`src/rtl/processor_pkg.sv`:
```
// Shared types for the parametrised multi-cycle processor.
// Opcodes, FSM states and flag bit positions.
package processor_pkg;

  typedef enum logic [3:0] {
    OP_DISP = 4'd0,
    OP_LOAD = 4'd1,
    OP_MOVE = 4'd2,
    OP_ADD  = 4'd3,
    OP_SUB  = 4'd4,
    OP_ADDI = 4'd5,
    OP_AND  = 4'd6,
    OP_OR   = 4'd7,
    OP_XOR  = 4'd8,
    OP_SHL  = 4'd9,
    OP_SHR  = 4'd10
  } opcode_t;

  typedef enum logic [2:0] {
    S_IDLE,
    S_DECODE,
    S_READ,
    S_EXEC,
    S_WAIT_DATA,
    S_WRITEBACK
  } state_t;

  localparam int FLAG_Z = 0;
  localparam int FLAG_C = 1;

  function automatic logic op_legal(
    input logic [3:0] op
  );
    return op <= 4'd10;
  endfunction

  function automatic logic op_sets_flags(
    input logic [3:0] op
  );
    return (op >= 4'd3) && (op <= 4'd10);
  endfunction

endpackage

```
`src/rtl/processor_param_alu.sv`:
```
// Combinational ALU: add/sub/addi, logic ops and logical shifts.
// Carry is the adder carry, the subtract borrow or the last bit shifted out.
module alu_param
  import processor_pkg::*;
#(
  parameter int DATA_WIDTH = 8,
  parameter int SHAMT_W    = 3
) (
  input  logic [3:0]            op,
  input  logic [DATA_WIDTH-1:0] a,
  input  logic [DATA_WIDTH-1:0] b,
  input  logic [SHAMT_W-1:0]    shamt,
  output logic [DATA_WIDTH-1:0] result,
  output logic                  c,
  output logic                  z
);

  localparam int W = DATA_WIDTH;

  logic [W:0]   wide;
  logic [W-1:0] imm;

  // One extra bit on every path catches carry, borrow or shifted-out bit
  always_comb begin
    imm    = W'(shamt);
    wide   = '0;
    result = a;
    c      = 1'b0;
    case (op)
      OP_ADD: begin
        wide   = {1'b0, a} + {1'b0, b};
        result = wide[W-1:0];
        c      = wide[W];
      end
      OP_SUB: begin
        wide   = {1'b0, a} - {1'b0, b};
        result = wide[W-1:0];
        c      = wide[W];
      end
      OP_ADDI: begin
        wide   = {1'b0, a} + {1'b0, imm};
        result = wide[W-1:0];
        c      = wide[W];
      end
      OP_AND: result = a & b;
      OP_OR:  result = a | b;
      OP_XOR: result = a ^ b;
      OP_SHL: begin
        wide   = {1'b0, a} << shamt;
        result = wide[W-1:0];
        c      = wide[W];
      end
      OP_SHR: begin
        wide   = {a, 1'b0} >> shamt;
        result = wide[W:1];
        c      = wide[0];
      end
      default: result = a;
    endcase
    z = (result == '0);
  end

endmodule

```
`src/rtl/processor_param.sv`:
```
// Multi-cycle processor: instruction latch, register file and FSM.
// One instruction per start; results commit only in WRITEBACK.
module processor_param
  import processor_pkg::*;
#(
  parameter int DATA_WIDTH = 8,
  parameter int NUM_REGS   = 8,
  parameter int REG_AW     = $clog2(NUM_REGS),
  parameter int INSTR_W    = 4 + 3 * REG_AW
) (
  input  logic                           clock,
  input  logic                           reset,
  input  logic                           start,
  input  logic [INSTR_W-1:0]             machine_code,
  input  logic [DATA_WIDTH-1:0]          dataIN,
  input  logic                           data_enable,
  output logic                           done,
  output logic                           busy,
  output logic                           illegal,
  output logic [1:0]                     flags,
  output logic [DATA_WIDTH-1:0]          disp_out,
  output logic [DATA_WIDTH-1:0]          BUS_global,
  output logic [NUM_REGS*DATA_WIDTH-1:0] reg_test
);

  state_t state;
  state_t state_nx;

  logic [INSTR_W-1:0]    instr;
  logic [3:0]            op;
  logic [REG_AW-1:0]     rd;
  logic [REG_AW-1:0]     rs1;
  logic [REG_AW-1:0]     rs2;

  logic [DATA_WIDTH-1:0] regs [NUM_REGS];
  logic [DATA_WIDTH-1:0] opa;
  logic [DATA_WIDTH-1:0] opb;
  logic [DATA_WIDTH-1:0] res;
  logic [1:0]            cz;

  logic [DATA_WIDTH-1:0] alu_res;
  logic                  alu_c;
  logic                  alu_z;

  logic                  legal;
  logic                  writes_rd;
  logic [DATA_WIDTH-1:0] wb_val;

  assign op  = instr[INSTR_W-1 -: 4];
  assign rd  = instr[3*REG_AW-1 -: REG_AW];
  assign rs1 = instr[2*REG_AW-1 -: REG_AW];
  assign rs2 = instr[REG_AW-1:0];

  assign legal     = op_legal(op);
  assign writes_rd = legal && (op != OP_DISP);

  alu_param #(
    .DATA_WIDTH (DATA_WIDTH),
    .SHAMT_W    (REG_AW)
  ) u_alu (
    .op     (op),
    .a      (opa),
    .b      (opb),
    .shamt  (rs2),
    .result (alu_res),
    .c      (alu_c),
    .z      (alu_z)
  );

  // Value committed in WRITEBACK: DISP shows rs1, others the latched result
  always_comb begin
    wb_val = '0;
    if (legal) begin
      wb_val = (op == OP_DISP) ? opa : res;
    end
  end

  // FSM state register
  always_ff @(posedge clock or negedge reset) begin
    if (!reset) begin
      state <= S_IDLE;
    end else begin
      state <= state_nx;
    end
  end

  // Next-state and status outputs
  always_comb begin
    state_nx   = state;
    done       = 1'b0;
    illegal    = 1'b0;
    busy       = (state != S_IDLE);
    BUS_global = '0;
    unique case (state)
      S_IDLE: begin
        if (start) state_nx = S_DECODE;
      end
      S_DECODE: begin
        unique case (1'b1)
          !legal:          state_nx = S_WRITEBACK;
          (op == OP_LOAD): state_nx = S_WAIT_DATA;
          default:         state_nx = S_READ;
        endcase
      end
      S_READ: begin
        state_nx = (op == OP_DISP) ? S_WRITEBACK : S_EXEC;
      end
      S_EXEC: begin
        state_nx = S_WRITEBACK;
      end
      S_WAIT_DATA: begin
        if (data_enable) state_nx = S_WRITEBACK;
      end
      S_WRITEBACK: begin
        state_nx   = S_IDLE;
        done       = 1'b1;
        illegal    = !legal;
        BUS_global = wb_val;
      end
      default: state_nx = S_IDLE;
    endcase
  end

  // Datapath latches: instruction, operands, result, pending flags
  always_ff @(posedge clock or negedge reset) begin
    if (!reset) begin
      instr    <= '0;
      opa      <= '0;
      opb      <= '0;
      res      <= '0;
      cz       <= '0;
      flags    <= '0;
      disp_out <= '0;
    end else begin
      case (state)
        S_IDLE: begin
          if (start) instr <= machine_code;
        end
        S_READ: begin
          opa <= regs[rs1];
          opb <= regs[rs2];
        end
        S_EXEC: begin
          res        <= alu_res;
          cz[FLAG_C] <= alu_c;
          cz[FLAG_Z] <= alu_z;
        end
        S_WAIT_DATA: begin
          if (data_enable) res <= dataIN;
        end
        S_WRITEBACK: begin
          if (op_sets_flags(op)) flags <= cz;
          if (op == OP_DISP) disp_out <= opa;
        end
        default: ;
      endcase
    end
  end

  // Register file write port
  always_ff @(posedge clock or negedge reset) begin
    if (!reset) begin
      for (int i = 0; i < NUM_REGS; i++) begin
        regs[i] <= '0;
      end
    end else if (state == S_WRITEBACK && writes_rd) begin
      regs[rd] <= wb_val;
    end
  end

  // Flatten register file for observation
  always_comb begin
    reg_test = '0;
    for (int i = 0; i < NUM_REGS; i++) begin
      reg_test[i*DATA_WIDTH +: DATA_WIDTH] = regs[i];
    end
  end

endmodule
```
`config.mk`:
```
export PLATFORM = ihp-sg13g2
export DESIGN_NAME = processor_param
export DESIGN_NICKNAME = d
export VERILOG_FILES = /design/src/rtl/processor_pkg.sv /design/src/rtl/processor_param_alu.sv /design/src/rtl/processor_param.sv
export SDC_FILE = /design/constraint.sdc
export NUM_CORES = 1
export LEC_CHECK = 0
export BUFFER_PORTS_ARGS = -buffer_cell sg13g2_buf_2
export CAP_MARGIN = 20
export CORE_MARGIN = 22
export CORE_UTILIZATION = 40
export CTS_CLUSTER_DIAMETER = 40
export DETAILED_ROUTE_END_ITERATION = 8
export GPL_ROUTABILITY_DRIVEN = 0
export GPL_TIMING_DRIVEN = 1
export PLACE_DENSITY = 0.62
export SYNTH_ARGS = -nofsm -noshare
export SYNTH_HDL_FRONTEND = slang
export SYNTH_HIERARCHICAL = 1
export SYNTH_SLANG_ARGS = --single-unit
export TNS_END_PERCENT = 30
```
`constraint.sdc`:
```
create_clock -name clock -period 1.6 [get_ports clock]
set_clock_uncertainty 0.05 [all_clocks]
set_input_delay 0.32 -clock clock [delete_from_list [all_inputs] [get_ports clock]]
set_output_delay 0.32 -clock clock [all_outputs]
set_load 0.02 [all_outputs]
```
==> results by group <==
Run status
  – Run status: complete, but fails checks
  – Failing checks: max-fanout violations, negative setup slack

Synthesis
  – Seq/Total Area, Yosys: 0.394
  – Unique masters post-synth: 40
  – XOR/XNOR share of the synthesized area: 0.0151
  – Syn Nets: 813
  – Post-synthesis simple-gate area fraction: 0.167
  – Top cells by area, synth: dfrbpq_1 (39%), mux2_1 (15%), mux4_1 (9.2%)
  – Yosys warning count: 4
  – Compound-Gate Fraction of Synth Area: 0.105
  – Cell Area, Synth: between 10000 and 15000 µm²
  – Main combinational cell family by area after synthesis: multiplexers
  – Mux cell area share after synthesis: 0.249
  – Synth top area share: 0.394
  – Syn avg cell area: 18.3 µm²
  – Flops & latches, synth: between 100 and 150
  – Synth Instances: 788
  – Largest area contributor in the netlist: dfrbpq_1

CTS
  – Post-CTS Hold Fix Bufs: 0
  – CTS tree: built
  – CTS Sinks: 116
  – Root Buffer: buf_8
  – CTS Buf Count: 49
  – H-tree Lvls: 5
  – Clock-pin slew on the worst setup and hold paths: around 30 ps
  – Clock Tree Buf Depth: 3
  – Worst skew pair latency: approximately 370 ps

Place
  – IO buf count: 109
  – Cells after DPL: 1095
  – Final HPWL DP: 28300 µm
  – DP Worst Slack: -360 ps
  – Cell Area, Placed: 16800 µm²

Timing
  – F_max: about 0.53 GHz
  – Pins Over Slew Limit: 0
  – Shortest period the worst path allows: 1880 ps
  – Final Cycle Share: 1.17
  – Worst-Margin Slew: 440 ps
  – Max_slew headroom: 0.825
  – Max-fanout violation count: 1
  – Worst hold slack: roughly 100 ps
  – Final Hold Fails: 0
  – Fin worst setup slack: -280 ps
  – Setup TNS: -5560 ps
  – RSZ-0062 raised after global routing: yes
  – Final setup fails: 59

Drt
  – Final ANT Viol Nets: 0
  – Post-route DRC: 0
  – Total number of vias: 7723
  – 1st-iter DRT viols: around 500
  – Top routing layer used: Metal4
  – Metal4 routed WL: 2180 µm
  – Pre-antenna DRT Iters: 5
  – Metal3 wire len: roughly 16000 µm
  – Avg WL per Cell: 30.9 µm
  – Vias per cell: between 6 and 7
  – DRT Metal2 WL: 19700 µm
  – Drt total wl: 37800 µm

Worst setup path
  – CP max stage delay: 220 ps
  – Reg2Reg Depth: 13
  – Startpoint Class: flip-flop
  – CP required: ~1800 ps
  – CP max FO: 6
  – Cell Chain, Critical Path: buf_8 -> a21o_1 -> buf_1 -> a21oi_2 -> nor3_1 -> nor4_1 -> nand4_1 -> buf_2 -> nor3_2 -> nand4_1 -> buf_2 -> nor4_2 -> mux2_1
  – Crit path arrival time: about 2100 ps
  – Reg2reg start: opa[0]
  – CP startpoint: opa[0]
  – Buf/Inv on CP: 4
  – CP delay by family, top: simple AND/OR/NAND/NOR gates
  – Critical Path End Type: flip-flop
  – Crit-path slowest cell: dfrbpq_2
  – Levels on crit path: 13
  – Class of the most critical setup path: reg2reg

Finish
  – Number of diodes: 0
  – Layout cell share with drive strength beyond 1: 0.259
  – Final core utilization: 0.548
  – Fin nets: 1237
  – Design area: ~20000 µm²
  – Syn-to-layout area delta: 36.1%
  – Non-filler cells, final: 1223
  – Fill cell count: about 1900

Worst hold path
  – Hold Path Origin: machine_code[6]
  – Worst hold stages: 2
  – Worst hold-check path type: in2reg

Floorplan
  – Row cnt: 50
  – I/O pin count: 110
  – Core area: 35800 µm²
  – Die W: 234 µm
  – Die Span Y: 234 µm
  – Initial Utilization: 0.402
  – Tapcells: 0
  – DIE AREA: 54700 µm²

Flow run
  – Max_cap viols: 0

Global routing
  – First-pass GRT wire length: 56300 µm
  – Vias in the first global route: 7948
  – Total congestion overflow: 0
  – Tot GR Track Use: 0.0893
  – Initial antenna violation count: 0
  – Largest net degree at the start of global routing: 17

Pwr
  – Leakage: ~1200 nW
  – VDD IR max: 14.3 mV
  – Final Power: 21.1 mW
  – PwrDens: 1070 nW/µm²
[worst reg2reg max path: cells and delay by family (launching register included)]
kind	cells	stage delay, ps
compound gates	2	220
buf+inv	4	420
flops	1	220
mux	1	120
simple gates	6	730
[where the power goes]
part           switching, mW  total, mW  internal [mW]
Sequential             0.816       6.31           5.49
Clock                   1.21       4.20           2.99
Combinational           4.96       10.6           5.62
Total                   6.99       21.1           14.1
[placed cells by master (no fill, tap or decap), types with 8 or more instances in the layout]
master / n
buf_1: 241
buf_2: 158
mux2_1: 123
dfrbpq_1: 107
buf_8: 68
a21oi_1: 52
nand2_1: 45
nor2_1: 38
mux4_1: 35
nor2b_1: 34
o21ai_1: 33
inv_1: 26
and2_1: 21
nand3_1: 20
buf_16: 20
a221oi_1: 19
a22oi_1: 14
buf_4: 14
nand4_1: 13
a21o_1: 13
nor3_1: 12
a21oi_2: 10
or2_1: 10
nor4_2: 9
nand2_2: 9
dfrbpq_2: 9
xnor2_1: 9
or4_1: 8
nand2b_1: 8
[synth_stat cells (all sizes together)]
cell type    n
mux2       124
dfrbpq     116
buf         78
a21oi       62
nand2       54
nor2        42
nor2b       37
mux4        35
o21ai       33
and2        23
nand3       20
a221oi      19
inv         18
nor3        15
a21o        14
a22oi       14
nor4        14
nand4       13
or2         10
nand2b       9
xnor2        9
or4          8
nand3b       6
xor2         6
and3         5
and4         2
or3          2
[layer usage]
metal   vias up  track usage
Metal5        -            0
Metal4        0      0.00233
Metal3      268        0.138
Metal2     3599        0.227
Metal1     3856            -
[path summary, 6_finish.rpt]
check / endpoint / slack, ps
setup / recovery: cz[0] / -280
hold / removal: instr[6] / 100
setup reg to reg: cz[0] / -280
max in group asynchronous: reg_test[54] / 830
min in group asynchronous: reg_test[38] / 170
hold reg to reg: flags[1] / 260
[cells by family (layout without fill, tap and decap cells)]
group           Yosys count  after routing
mux                     159            159
compound gates          142            142
simple gates            260            260
xor+xnor                 15             15
flops                   116            116
buf+inv                  96            531
[flip-flops by register name (all words and copies together) (netlist names)]
register  count
cz            2
res           8
opa           8
reg_test     64
flags         2
opb           8
instr        13
state         3
disp_out      8
[what timing repair did]
action,CTS,global route
setup buffers,52,24
gates resized for setup,47,63
endpoints found under the setup margin,88,88
pin swaps,18,35
[cell type report]
class | instances | area (µm²) | area share
Multi-Input combinational cell | 576 | 7850 | 0.400
Sequential cell | 116 | 5700 | 0.290
Timing Repair Buffer | 451 | 4390 | 0.224
Clock buffer | 50 | 1510 | 0.0770
Inverter | 18 | 109 | 0.00555
Clock inverter | 12 | 65.3 | 0.00333
No activity file was read; power rests on OpenSTA's default activity.
